`config.mk`:
```
export PLATFORM = ihp-sg13g2
export DESIGN_NAME = bnn_psum_binarizer
export DESIGN_NICKNAME = d
export VERILOG_FILES = /design/src/rtl/bnn_pkg.sv /design/src/rtl/bnn_sync_fifo.sv /design/src/rtl/bnn_psum_binarizer.sv
export SDC_FILE = /design/constraint.sdc
export NUM_CORES = 1
export LEC_CHECK = 0
export BUFFER_PORTS_ARGS = -buffer_cell sg13g2_buf_2
export CORE_MARGIN = 17
export CORE_UTILIZATION = 45
export CTS_BUF_LIST = sg13g2_buf_16
export DETAILED_ROUTE_END_ITERATION = 8
export GPL_TIMING_DRIVEN = 0
export PLACE_DENSITY = 0.71
export RECOVER_POWER = 50
export SLEW_MARGIN = 20
export SYNTH_ARGS = -nofsm -noshare
export SYNTH_HDL_FRONTEND = slang
export SYNTH_SLANG_ARGS = --single-unit
```
`constraint.sdc`:
```
create_clock -name clk -period 3.35 [get_ports clk]
set_input_delay 1.005 -clock clk [delete_from_list [all_inputs] [get_ports clk]]
set_output_delay 1.005 -clock clk [all_outputs]
set_load 0.02 [all_outputs]
```
`src/rtl/bnn_pkg.sv`:
```
// rtl/bnn_pkg.sv - shared widths, types and threshold entry for the BNN partial-sum binarizer
package bnn_pkg;
    localparam int PSUM_W     = 7;
    localparam int ACC_W      = 12;
    localparam int PACK_W     = 7;
    localparam int THR_DEPTH  = 16;
    localparam int FIFO_DEPTH = 4;
    localparam int THR_AW     = $clog2(THR_DEPTH);
    localparam int PCNT_W     = $clog2(PACK_W);

    typedef logic signed [PSUM_W-1:0] psum_t;
    typedef logic signed [ACC_W-1:0]  acc_t;
    typedef logic [PACK_W-1:0]        act_word_t;

    typedef struct packed {
        acc_t thr;
        logic flip;
    } thr_entry_t;

    localparam acc_t ACC_MAX = {1'b0, {(ACC_W-1){1'b1}}};
    localparam acc_t ACC_MIN = {1'b1, {(ACC_W-1){1'b0}}};
endpackage

```
`src/rtl/bnn_sync_fifo.sv`:
```
// rtl/bnn_sync_fifo.sv - small synchronous valid/ready FIFO with full flag, pop-first when full
module bnn_sync_fifo #(
    parameter int W     = 7,
    parameter int DEPTH = 4
) (
    input  logic         clk,
    input  logic         rst,
    input  logic         i_valid,
    input  logic [W-1:0] i_data,
    output logic         o_full,
    output logic         o_valid,
    input  logic         i_ready,
    output logic [W-1:0] o_data
);
    localparam int AW = $clog2(DEPTH);

    logic [W-1:0] r_mem [DEPTH];
    logic [AW-1:0] r_wr_ptr;
    logic [AW-1:0] r_rd_ptr;
    logic [AW:0]   r_count;
    logic          w_push;
    logic          w_pop;

    assign o_full  = (r_count == (AW+1)'(DEPTH));
    assign o_valid = (r_count != '0);
    assign o_data  = r_mem[r_rd_ptr];
    assign w_pop   = o_valid & i_ready;
    assign w_push  = i_valid & (~o_full | w_pop);

    always_ff @(posedge clk) begin
        if (rst) begin
            r_wr_ptr <= '0;
            r_rd_ptr <= '0;
            r_count  <= '0;
            for (int i = 0; i < DEPTH; i++) r_mem[i] <= '0;
        end else begin
            if (w_push) begin
                r_mem[r_wr_ptr] <= i_data;
                r_wr_ptr        <= r_wr_ptr + 1'b1;
            end
            if (w_pop) r_rd_ptr <= r_rd_ptr + 1'b1;
            case ({w_push, w_pop})
                2'b10:   r_count <= r_count + 1'b1;
                2'b01:   r_count <= r_count - 1'b1;
                default: r_count <= r_count;
            endcase
        end
    end
endmodule

```
`src/rtl/bnn_psum_binarizer.sv`:
```
// rtl/bnn_psum_binarizer.sv - accumulate partial sums, threshold to 1-bit, pack to words, queue out
// Optional BNN_ACC_SAT_EN: saturating accumulator with sticky sat_flag (default wraps, sat_flag=0).
module bnn_psum_binarizer
    import bnn_pkg::*;
(
    input  logic              clk,
    input  logic              rst,
    input  logic              in_valid,
    output logic              in_ready,
    input  psum_t             in_psum,
    input  logic              in_last,
    input  logic [THR_AW-1:0] in_och,
    input  logic              thr_wr_en,
    input  logic [THR_AW-1:0] thr_wr_addr,
    input  acc_t              thr_wr_data,
    input  logic              thr_wr_flip,
    output logic              out_valid,
    input  logic              out_ready,
    output act_word_t         out_bits,
    output logic              sat_flag
);
    thr_entry_t         r_thr [THR_DEPTH];
    acc_t               r_acc;
    logic [PCNT_W-1:0]  r_pack_cnt;
    act_word_t          r_pack_reg;

    logic       w_beat;
    logic       w_full;
    acc_t       w_acc_next;
    logic       w_clamp;
    thr_entry_t w_entry;
    logic       w_bit;
    act_word_t  w_word;
    logic       w_push;

    assign in_ready = ~w_full;
    assign w_beat   = in_valid & in_ready;

`ifdef BNN_ACC_SAT_EN
    logic signed [ACC_W:0] w_sum;
    logic                  r_sat;

    assign w_sum   = {r_acc[ACC_W-1], r_acc} + {{(ACC_W+1-PSUM_W){in_psum[PSUM_W-1]}}, in_psum};
    assign w_clamp = w_sum[ACC_W] ^ w_sum[ACC_W-1];

    always_comb begin
        w_acc_next = w_sum[ACC_W-1:0];
        if (w_clamp) w_acc_next = w_sum[ACC_W] ? ACC_MIN : ACC_MAX;
    end

    always_ff @(posedge clk) begin
        if (rst)                 r_sat <= 1'b0;
        else if (w_beat & w_clamp) r_sat <= 1'b1;
    end
    assign sat_flag = r_sat;
`else
    assign w_acc_next = r_acc + acc_t'(in_psum);
    assign w_clamp    = 1'b0;
    assign sat_flag   = w_clamp;
`endif

    // Table read is combinational, so a same-cycle write is seen only from the next edge on.
    assign w_entry = r_thr[in_och];
    assign w_bit   = ($signed(w_acc_next) >= $signed(w_entry.thr)) ^ w_entry.flip;
    assign w_word  = r_pack_reg | (act_word_t'(w_bit) << r_pack_cnt);
    assign w_push  = w_beat & in_last & (r_pack_cnt == PCNT_W'(PACK_W-1));

    always_ff @(posedge clk) begin
        if (rst) begin
            r_acc      <= '0;
            r_pack_cnt <= '0;
            r_pack_reg <= '0;
            for (int i = 0; i < THR_DEPTH; i++) r_thr[i] <= '0;
        end else begin
            if (thr_wr_en) r_thr[thr_wr_addr] <= '{thr: thr_wr_data, flip: thr_wr_flip};
            if (w_beat) begin
                if (in_last) begin
                    r_acc <= '0;
                    if (w_push) begin
                        r_pack_cnt <= '0;
                        r_pack_reg <= '0;
                    end else begin
                        r_pack_cnt <= r_pack_cnt + 1'b1;
                        r_pack_reg <= w_word;
                    end
                end else begin
                    r_acc <= w_acc_next;
                end
            end
        end
    end

    bnn_sync_fifo #(
        .W     (PACK_W),
        .DEPTH (FIFO_DEPTH)
    ) u_out_fifo (
        .clk     (clk),
        .rst     (rst),
        .i_valid (w_push),
        .i_data  (w_word),
        .o_full  (w_full),
        .o_valid (out_valid),
        .i_ready (out_ready),
        .o_data  (out_bits)
    );
endmodule
```
# ---- After elaboration in Yosys (flattened, before gate mapping)
# Memories as Yosys holds them, arrays and structs flattened. A register that Yosys moved wholly into a read port is not among the register bits.
# Index checks and enable logic that the tools add are counted.
dict set report classes {
  add_sub_neg 6
  order_cmp 1
  n_eq_ne 4
  n_shift 1
  muxes 20
  bitwise 9
  reduce_logical 5
}
# cell count
set ops {}
lappend ops {{$mux W7} 2}
lappend ops {{$mux W13} 1}
lappend ops {{$reduce_or A13 Y1} 1}
lappend ops {{$add A12 B7 Y12} 1}
lappend ops {{$ge A12 B12 Y1} 1}
lappend ops {{$mux W12} 1}
lappend ops {{$mux W1} 10}
lappend ops {{$or A7 B7 Y7} 1}
lappend ops {{$reduce_or A7 Y1} 1}
lappend ops {{$shl A1 B3 Y7} 1}
lappend ops {{$add A3 B1 Y3 const B} 2}
lappend ops {{$eq A3 B3 Y1 const B} 2}
lappend ops {{$mux W2} 3}
lappend ops {{$pmux W3 S2} 1}
lappend ops {{$and A1 B1 Y1} 5}
lappend ops {{$add A2 B1 Y2 const B} 2}
lappend ops {{$mux W4} 1}
lappend ops {{$mux W3} 1}
lappend ops {{$reduce_bool A3 Y1} 1}
lappend ops {{$sub A3 B1 Y3 const B} 1}
lappend ops {{$eq A2 B1 Y1 const B} 1}
lappend ops {{$eq A2 B2 Y1 const B} 1}
lappend ops {{$reduce_and A2 Y1} 1}
lappend ops {{$reduce_bool A2 Y1} 1}
lappend ops {{3 further kinds} 3}
dict set report word_totals {
  register_bits 29
  ramBits 236
  input_bits 34
  elab_cells 54
  n_memories 2
}
# memory words word_bits rd rd_clocked_by_memory_dff write_ports line_no
set memory_table {}
lappend memory_table {r_thr 16 13 1 0 16 bnn_psum_binarizer.sv:22} ;# thr_entry_t r_thr [THR_DEPTH];
lappend memory_table {u_out_fifo.r_mem 4 7 1 1 4 bnn_sync_fifo.sv:17} ;# logic [W-1:0] r_mem [DEPTH];

# ---- Depth between registers and ports, before layout
# Gate-level depths: netlist of run 1.
dict set report logic_depth {
  depth_word 11
  mapped_depth 16
  ltp_nobuf 11
}

# ---- Modules after synthesis
# A second synthesis of run 1 with hierarchy kept.
dict set report unflattened {
  cells_unflattened 1561
  area_unflattened_um2 26154.1
}
# mod instances cells_per_inst area_each_um2 seq_area_each_um2
set by_module_without_submodules {}
lappend by_module_without_submodules {bnn_psum_binarizer 1 1385 22750.3 11267.4}
lappend by_module_without_submodules {bnn_sync_fifo 1 176 3403.8 1812.6}

# ---- Worst setup path after synthesis of run 1
# OpenSTA, ideal clock, no wires.
dict set report synth_path {
  path_type {input port to flip-flop}
  startpoint {input port in_och[0]}
  endpoint {memory u_out_fifo.r_mem[3][6]}
  arrival_time_ns 2.626
  t_required_ns 3.212
  path_slack_ns 0.587
  cell_stages 12
  path_buffers 3
  cell_sequence {buf_4 -> buf_8 -> buf_2 -> mux4_1 -> mux4_1 -> nor2_1 -> nor4_1 -> a22oi_1 -> a221oi_1 -> nor4_1 -> nor4_2 -> a221oi_1}
}
# item line_no
set synth_lines {}
lappend synth_lines {{start: declaration} bnn_psum_binarizer.sv:12} ;# input logic [THR_AW-1:0] in_och,
lappend synth_lines {{end: declaration} bnn_sync_fifo.sv:17}

# ---- Worst setup path after layout of run 1
dict set report layout_path {
  startpoint {input port in_och[2]}
  endpoint {register r_pack_reg[5]}
}
dict set report layout_between {
  elab_chain_cells 6
}
# item line_no
set layout_rtl {}
lappend layout_rtl {{$mem_v2 Z16 W13 (*)} --}
lappend layout_rtl {{$ge A12 B12 Y1} bnn_psum_binarizer.sv:64} ;# assign w_bit = ($signed(w_acc_next) >= $signed(w_entry.thr)) ^ w_entry.flip;
lappend layout_rtl {{$xor A1 B1 Y1 (*)} bnn_psum_binarizer.sv:64}
lappend layout_rtl {{$shl A1 B3 Y7 (*)} bnn_psum_binarizer.sv:65} ;# assign w_word = r_pack_reg | (act_word_t'(w_bit) << r_pack_cnt);
lappend layout_rtl {{$or A7 B7 Y7 (*)} bnn_psum_binarizer.sv:65}
lappend layout_rtl {{$mux W7 (*)} bnn_psum_binarizer.sv:79} ;# if (w_push) begin
lappend layout_rtl {{end signal: assignment} bnn_psum_binarizer.sv:84} ;# r_pack_reg <= w_word;
lappend layout_rtl {{end: declaration} bnn_psum_binarizer.sv:25} ;# act_word_t r_pack_reg;
# Mark *: on every way between the ends. The rest lies on a longest branch, timed or not.
# A chain may end at the register's enable or synchronous reset.

==> reports/results.ini, run 1 <==
[outcome]
status=complete, no violations

[worst_setup_path]
critPathArrivalTime_ns=3.34
rr_startpoint=u_out_fifo.r_count[0]
slowest_stage=mux4_1
path_cells=buf_1, buf_8, buf_4, buf_4, buf_2, mux4_1, mux4_1, nor3_1, nor4_1, a22oi_1, a221oi_1, buf_2, buf_1, and3_1, nor4_2, o21ai_1
crit_type=input port to register
cp-startpoint=in_och[2]
end_kind=register
cp_max_fo=8
critPathMaxStageDelay_ns=0.32
worstPathRequired_ns=3.48
start_kind=input port

[final_layout]
largest_register_ffs=208
reg.largest.list=r_thr x208, u_out_fifo.r_mem x28, r_acc x12
antennaDiodeCount=0
synthToLayoutAreaGrowth_pct=19.3
nets=2039
regArea_um2=13100
n_fill_cell=3195
largest_register=r_thr
multi_input_area_um2=12000
drive_gt1_frac=0.0622

[placement]
dp.final_hpwl_mm=49.7
dpl_worst_slack_ns=-1.27
port_buffers=20
place_congestion=0.484

[timing]
rsz0062_at_grt=false
slew_viol_final=0
tightestPinTransition_ns=0.567
fmax_mhz=312
period_needed_ns=3.21
hold_viol_final=0
fin_ws_ns=0.142
drv_fanout=0
fin_worst_skew_ns=0.00770
finalSetupViolations=0
period_share=0.958
worst_slew_margin_rel=0.774
fin_tns_setup_ns=0

[power]
peakVddDrop_v=0.0110
powerDensity_nw_per_um2=257
p_comb_frac=0.071
p_leak_nw=1860
switching_share=0.168
power.internal_mw=6.83
p_clk_frac=0.392
power_switching_mw=1.38
power_frac_seq=0.536

[grt]
top_usage_layer=Metal2
grtUsagemetal3=0.175
gr-usage-metal4=0.00969
antenna_found_initial=1
grt_max_degree=9
grt_pass1_vias=12300
overflow=0
track_usage=0.109
metal2_usage=0.263
grt_pass1_wl_mm=95.2

[clocking]
path_clk_slew_ns=0.03
cts_inserted_buffers=43
clock_sinks=267
cts_root_buf=buf_16
clock_latency_ns=0.27
htree_num_levels=3
cts.path.max_buffers=3
cts_tree=built

[yosys]
ys_dominant_reg_cell=dfrbpq_1
yosysMostFrequentCell=dfrbpq_1
synth_top_area_share=0.488
synth_top_cells_by_count=267 x dfrbpq_1, 258 x nand2_1, 248 x o21ai_1, 225 x nand2b_1, 128 x buf_1
yosysUniqueCellTypes=42
synth_top_area_cell=dfrbpq_1
synth-seq-cells=267
syn_inst=1571
synth.cell_area_um2=26800
ys_warn_count=1
ys_seq_area_frac=0.488
synth_area_leaders=dfrbpq_1 49%, mux4_1 9.5%, o21ai_1 8.4%, nand2b_1 7.6%, nand2_1 7.0%
postSynthAreaPerCell_um2=17.1

[routing]
avgViaCountPerCell=6.28
drt_iter0_markers=1027
drc=0
vias=12600
dr.pass1.iters=5
dr_wl_metal3_mm=29.0
route.metal4.wl_mm=3.76
wl_metal2_mm=32.0
drtAntennaViolNets=0
wirelength_mm=64.8
wl_per_cell_um=32.3

[floorplanning]
coreArea_um2=58900
die_w_um=278
start_util=0.455
rows=64
pin_count=44
die_h_um=278
die_area_um2=77300
n_tap_cell=0

[hold_path]
hold_start=r_thr[8][3]
hold_path.class=register to register

[run]
maxCapViolations=0

[cell families after synthesis]
| logic type | after synthesis | synth area share |
|---|---|---|
| multiplexers | 83 | 0.106 |
| buffers and inverters | 189 | 0.0650 |
| XOR/XNOR | 14 | 0.00758 |
| AO/OA/AOI/OAI | 317 | 0.111 |
| flip-flops | 267 | 0.488 |
| AND/OR/NAND/NOR | 699 | 0.222 |
| other | 2 | 0.000541 |
[worst max-delay path, delay by kind of cell]
family | cells | cell delay, ns
buf+inv | 7 | 0.92
mux | 2 | 0.58
simple gates | 4 | 0.52
compound gates | 3 | 0.31
[power by group through the flow]
stage / Sequential [mW] / Combinational, mW / Clock, mW
after floorplan: 4.43 / 0.421 / 0
after global placement: 4.44 / 0.534 / 0
after detailed placement: 4.44 / 0.572 / 0
after CTS: 4.40 / 0.575 / 3.22
after global routing: 4.41 / 0.627 / 3.33
final: 4.40 / 0.587 / 3.22
[routing by layer]
metal / up-vias / share of wire
Metal1: 6228 / -
Metal5: - / 0.0014
Metal2: 5922 / 0.49
Metal4: 11 / 0.058
Metal3: 455 / 0.45
[final timing paths]
path,endpoint,slack (ns),cells past startpoint
setup / recovery,r_pack_reg[5],0.14,16
hold / removal,r_thr[8][3],0.30,2
setup reg to reg,u_out_fifo.r_mem[2][4],0.86,12
hold reg to reg,r_thr[8][3],0.30,2
[stage by stage]
step	util	hold WS [ns]	instances	instance area (um^2)	power, mW
after global routing	0.543	0.311	2010	32000	8.36
after CTS	0.544	0.299	2010	32000	8.20
after floorplan	-	0.273	1837	28700	4.85
after global placement	0.491	0.286	1857	28900	4.97
after detailed placement	0.504	0.291	1957	29700	5.01
final	0.543	0.297	2010	32000	8.21
[final cells by class]
class / count / share of cell area
flip-flops and latches: 267 / 0.409
multi-input cells: 1113 / 0.375
clock buffers: 50 / 0.0709
tie cells: 268 / 0.0608
plain buffers: 163 / 0.0483
repair buffers: 123 / 0.0318
inverters: 26 / 0.00448
[cell usage in the layout (no fill, tap or decap), types with 2 or more instances in the layout]
cell	count
a21o_1	7
a21oi_1	37
a221oi_1	6
a22oi_1	18
and2_1	18
and3_1	3
and4_1	2
and4_2	3
buf_1	229
buf_16	53
buf_2	25
buf_4	16
buf_8	13
dfrbpq_1	267
inv_1	25
mux2_1	16
mux4_1	67
nand2_1	258
nand2_2	2
nand2b_1	225
nand3_1	22
nand3b_1	4
nand4_1	15
nor2_1	61
nor2_2	3
nor2b_1	29
nor3_1	22
nor4_1	12
nor4_2	4
o21ai_1	248
or2_1	9
or3_2	2
or4_1	2
tiehi	267
xnor2_1	12
xor2_1	2
[repair_timing]
action                                  CTS  global route
endpoints found under the setup margin   10            10
hold buffers                              0             0
gates resized for setup                  16             9
setup buffers                             3             0
pin swaps                                 2             1
No activity file was read; power rests on OpenSTA's default activity.
==> run 2, diff against run 1 <==
==> constraint.sdc (replaced) <==
create_clock -name clk -period 3.4 [get_ports clk]
set_input_delay 1.02 -clock clk [delete_from_list [all_inputs] [get_ports clk]]
set_output_delay 1.02 -clock clk [all_outputs]
set_load 0.02 [all_outputs]
==> reports/results.ini, run 2 (synthesis gave the netlist of run 1 again) <==
[hold_path]
min_path_cells=2  ; unchanged
hold_path.class=register to register

[timing]
fin_worst_skew_ns=0.00776  ; +0.0000621 ns
fmax_mhz=308
rsz0062_at_grt=false
hold_viol_final=0  ; unchanged
finalSetupViolations=0  ; unchanged
drv_fanout=0  ; unchanged
tightestPinTransition_ns=0.567  ; +0.000401 ns
slew_viol_final=0  ; unchanged
period_share=0.955
period_needed_ns=3.25
worst_slew_margin_rel=0.774  ; about the same

[clocking]
path_clk_slew_ns=0.03  ; about the same
clock_sinks=267  ; unchanged
htree_num_levels=3  ; unchanged
cts_inserted_buffers=43  ; unchanged
clock_latency_ns=0.27  ; about the same
hold_buffers=0  ; unchanged
cts.path.max_buffers=3  ; unchanged
cts_tree=built
cts_root_buf=buf_16

[power]
powerDensity_nw_per_um2=253  ; -1.5%
total_power_mw=8.09  ; -1.5%
peakVddDrop_v=0.0109  ; -1.5%
p_leak_nw=1860  ; about the same

[floorplanning]
n_tap_cell=0  ; unchanged
die_h_um=278  ; unchanged
start_util=0.455  ; unchanged
pin_count=44  ; unchanged
rows=64  ; unchanged
coreArea_um2=58900  ; unchanged
die_w_um=278  ; unchanged
die_area_um2=77300  ; unchanged

[placement]
port_buffers=20  ; unchanged
place_congestion=0.484  ; unchanged
dp.final_hpwl_mm=49.7  ; unchanged

[final_layout]
n_fill_cell=3195  ; unchanged
largest_register_ffs=208  ; unchanged
reg.largest.list=r_thr x208, u_out_fifo.r_mem x28, r_acc x12
drive_gt1_frac=0.0622  ; unchanged
nets=2039  ; unchanged
synthToLayoutAreaGrowth_pct=19.3  ; about the same
mostFrequentLayoutCells=267 x dfrbpq_1, 267 x tiehi, 258 x nand2_1
final_core_util=0.543  ; about the same
antennaDiodeCount=0  ; unchanged
largest_register=r_thr

[routing]
wl_per_cell_um=32.2  ; about the same
dr.pass1.iters=5  ; unchanged
vias=12600  ; -0.079%
drtAntennaViolNets=0  ; unchanged
drt_iter0_markers=1040  ; +1.3%
avgViaCountPerCell=6.27  ; about the same
wirelength_mm=64.8  ; about the same
drc=0  ; unchanged

[grt]
antenna_found_initial=1  ; unchanged
track_usage=0.109  ; unchanged
grt_pass1_wl_mm=95.2  ; unchanged
grt_max_degree=9  ; unchanged
overflow=0  ; unchanged
grt_pass1_vias=12300  ; unchanged

[worst_setup_path]
rr_startpoint=u_out_fifo.r_count[0]
cp-startpoint=in_och[0]
reg2reg_slack_ns=0.91  ; +0.05 ns
end_kind=register
start_kind=input port
cp_max_fo=8  ; unchanged
worstPathRequired_ns=3.53  ; +0.05 ns
crit_type=input port to register
critPathArrivalTime_ns=3.38  ; +0.04 ns
r2r_cells=12  ; unchanged
worstReg2RegEnd=u_out_fifo.r_mem[2][4]
crit_end=r_pack_reg[5]

[run]
maxCapViolations=0  ; unchanged

[outcome]
status=complete, no violations

[run 2: per-layer routing]
layer,vias up,wire length [um],track usage,part of all wire
Metal5,-,106,0,0.0016
Metal3,455,29000,0.175,0.45
Metal4,16,3800,0.00969,0.059
Metal1,6226,-,-,-
Metal2,5909,31900,0.263,0.49
[run 2: cell type report]
cell class | instances | area, um^2 | area share
clock buffers | 50 | 2270 | 0.0709
flip-flops and latches | 267 | 13100 | 0.409
repair buffers | 123 | 1010 | 0.0315
multi-input cells | 1113 | 12000 | 0.375
inverters | 26 | 143 | 0.00448
plain buffers | 163 | 1550 | 0.0483
tie cells | 268 | 1950 | 0.0608
[run 2: critical path, cell delays in order]
cell	delay (ns)
buf_4	0.11
buf_8	0.13
buf_8	0.10
buf_4	0.17
buf_2	0.14
buf_4	0.18
mux4_1	0.25
mux4_1	0.24
inv_1	0.07
nor4_2	0.06
nor4_1	0.16
a221oi_1	0.11
buf_2	0.12
buf_1	0.07
and3_1	0.09
nor4_2	0.23
o21ai_1	0.12
[run 2: through the flow]
| step | instances | cell area, um^2 | TNS (ns) | hold slack, ns | setup WS [ns] |
|---|---|---|---|---|---|
| 6_report | 2010 | 32000 | 0 | 0.297 | 0.152 |
| 5_1_grt | 2010 | 32000 | 0 | 0.311 | 0.0271 |
| 4_1_cts | 2010 | 32000 | 0 | 0.299 | 0.0189 |
| 3_5_place_dp | 1957 | 29700 | -11.60 | 0.291 | -1.23 |
| 3_3_place_gp | 1857 | 28900 | -0.372 | 0.286 | -0.0859 |
| 2_1_floorplan | 1837 | 28700 | 0 | 0.273 | 0.622 |
[run 2: how the worst min path moves through the flow]
stage	start	end	slack (ns)
final	r_thr[8][3]	r_thr[8][3]	0.30
after global routing	u_out_fifo.r_mem[0][0]	u_out_fifo.r_mem[0][0]	0.31
after CTS	r_thr[5][12]	r_thr[5][12]	0.30
after detailed placement	r_thr[12][4]	r_thr[12][4]	0.29
after global placement	u_out_fifo.r_mem[3][5]	u_out_fifo.r_mem[3][5]	0.29
after floorplan	u_out_fifo.r_mem[3][0]	u_out_fifo.r_mem[3][0]	0.27
[run 2: timing repair]
action                                  CTS  global route
setup buffers                             3             0
endpoints found under the setup margin   10            10
gates resized for setup                  15             9
endpoints found under the hold margin     0             0
pin swaps                                 2             1
[run 2: report_power, final]
group,switching (mW),internal (mW)
logic,0.308,0.268
clock network,1.03,2.14
registers,0.0184,4.32
total,1.36,6.73
==> run 3, diff against run 2 <==
==> constraint.sdc (replaced) <==
create_clock -name clk -period 3.4 [get_ports clk]
set_input_delay 0.68 -clock clk [delete_from_list [all_inputs] [get_ports clk]]
set_output_delay 0.68 -clock clk [all_outputs]
set_load 0.02 [all_outputs]
==> reports/results.ini, run 3 (synthesis gave the netlist of run 1 again) <==
[outcome]
status=complete, no violations

[grt]
grt_pass1_wl_mm=95.2  ; about the same
track_usage=0.109  ; about the same
grt_pass1_vias=12400  ; +0.089%
antenna_found_initial=1  ; unchanged
overflow=0  ; unchanged
grt_max_degree=9  ; unchanged

[clocking]
cts_inserted_buffers=43  ; unchanged
htree_num_levels=3  ; unchanged
cts_root_buf=buf_16
clock_latency_ns=0.27  ; about the same
path_clk_slew_ns=0.02  ; about the same
cts_tree=built
clock_sinks=267  ; unchanged
cts.path.max_buffers=3  ; unchanged

[worst_setup_path]
end_kind=register
start_kind=input port
crit_type=input port to register
worstPathRequired_ns=3.53  ; about the same
path_cells=buf_1, buf_4, buf_1, buf_8, buf_2, mux4_1, mux4_1, nand2_1, a21oi_1, nor4_1, a221oi_1, buf_2, nor4_1, nor4_2, buf_8, a221oi_1
critPathMaxStageDelay_ns=0.43  ; +0.18 ns
critPathArrivalTime_ns=3.45  ; +0.07 ns
slowest_stage=buf_1
cp_max_fo=8  ; unchanged

[routing]
drtAntennaViolNets=0  ; unchanged
avgViaCountPerCell=6.24  ; -0.48%
drc=0  ; unchanged
route.metal4.wl_mm=4.03  ; +6.0%
wl_metal2_mm=31.8  ; -0.47%
vias=12500  ; -0.48%
dr.pass1.iters=5  ; unchanged
wl_per_cell_um=32.2  ; about the same
dr_wl_metal3_mm=28.8  ; -0.45%
drt_iter0_markers=1069  ; +2.8%
wirelength_mm=64.7  ; about the same

[timing]
hold_ws_ns=0.298  ; +0.00112 ns
tightestPinTransition_ns=0.555  ; -0.0124 ns
fin_worst_skew_ns=0.00656  ; -0.00119 ns
period_share=0.977  ; +0.0221
slew_viol_final=0  ; unchanged
finalSetupViolations=0  ; unchanged
fin_ws_ns=0.0767  ; -0.0751 ns
worst_slew_margin_rel=0.779  ; +0.00496
drv_fanout=0  ; unchanged
hold_viol_final=0  ; unchanged
fmax_mhz=301  ; -2.3%
period_needed_ns=3.32  ; +0.0751 ns

[final_layout]
largest_register=r_thr
drive_gt1_frac=0.0597  ; -0.00249
synthToLayoutAreaGrowth_pct=19.0
stdcell_area_um2=31900  ; -0.24%
regArea_um2=13100  ; unchanged
antennaDiodeCount=0  ; unchanged
n_fill_cell=3209  ; +0.44%
reg.largest.list=r_thr x208, u_out_fifo.r_mem x28, r_acc x12
largest_register_ffs=208  ; unchanged
mostFrequentLayoutCells=267 x dfrbpq_1, 267 x tiehi, 258 x nand2_1
nets=2039  ; unchanged
multi_input_area_um2=12000  ; about the same

[power]
p_clk_frac=0.393  ; about the same
power_frac_seq=0.537  ; about the same
peakVddDrop_v=0.0109  ; +0.64%
power.internal_mw=6.72  ; about the same
power_switching_mw=1.36  ; about the same
p_leak_nw=1860  ; about the same
total_power_mw=8.09  ; about the same
powerDensity_nw_per_um2=253  ; +0.23%
p_comb_frac=0.071  ; about the same
switching_share=0.168  ; about the same

[floorplanning]
die_w_um=278  ; unchanged
rows=64  ; unchanged
coreArea_um2=58900  ; unchanged
pin_count=44  ; unchanged
start_util=0.455  ; unchanged
die_h_um=278  ; unchanged
n_tap_cell=0  ; unchanged
die_area_um2=77300  ; unchanged

[run]
maxCapViolations=0  ; unchanged

[placement]
dpl_worst_slack_ns=-0.894  ; +0.340 ns
placed_cell_area_um2=29700  ; unchanged
place_congestion=0.484  ; unchanged
dp.final_hpwl_mm=49.7  ; unchanged
port_buffers=20  ; unchanged

[hold_path]
hold_path.class=register to register

[run 3: cell type report]
| class | instances | area share |
|---|---|---|
| Buffer | 163 | 0.0484 |
| Clock buffer | 50 | 0.0711 |
| Inverter | 26 | 0.00449 |
| Multi-Input combinational cell | 1113 | 0.375 |
| Sequential cell | 267 | 0.410 |
| Tie cell | 268 | 0.0610 |
| Timing Repair Buffer | 123 | 0.0296 |
[run 3: layer usage]
layer	track usage	up-vias	share of wire
Metal5	0	-	0.0017
Metal4	0.00969	10	0.062
Metal3	0.175	483	0.45
Metal2	0.262	5829	0.49
Metal1	-	6224	-
[run 3: worst max-delay path: cells and delay by family]
kind / cells / cell delay [ns]
buffers and inverters: 7 / 1.32
AND/OR/NAND/NOR: 4 / 0.54
multiplexers: 2 / 0.64
AO/OA/AOI/OAI: 3 / 0.26
[run 3: metrics by stage]
stage,cells,TNS [ns],util
finish,2010,0,0.542
global route,2010,-0.00785,0.542
floorplan,1837,0,-
detailed placement,1957,-8.20,0.504
CTS,2007,0,0.542
global placement,1857,0,0.491
[run 3: path summary, 6_finish.rpt]
kind,startpoint,end,slack [ns],cells past startpoint
worst max register to register,u_out_fifo.r_count[0],u_out_fifo.r_mem[2][4],0.94,12
worst min-delay path,r_thr[8][3],r_thr[8][3],0.30,2
worst max-delay path,in_och[2],u_out_fifo.r_mem[3][6],0.08,16
worst min register to register,r_thr[8][3],r_thr[8][3],0.30,2
[run 3: power by group through the flow]
| stage | combinational (mW) | clock, mW | sequential, mW |
|---|---|---|---|
| finish | 0.574 | 3.17 | 4.34 |
| global route | 0.615 | 3.28 | 4.34 |
| CTS | 0.565 | 3.17 | 4.34 |
| detailed placement | 0.564 | 0 | 4.37 |
| global placement | 0.526 | 0 | 4.37 |
| floorplan | 0.415 | 0 | 4.37 |
[run 3: timing repair]
item                       CTS  global route
resized for setup            7             1
setup buffers                0             3
hold buffers                 0             0
setup endpoints to repair   10            10
pin swaps                    1             2
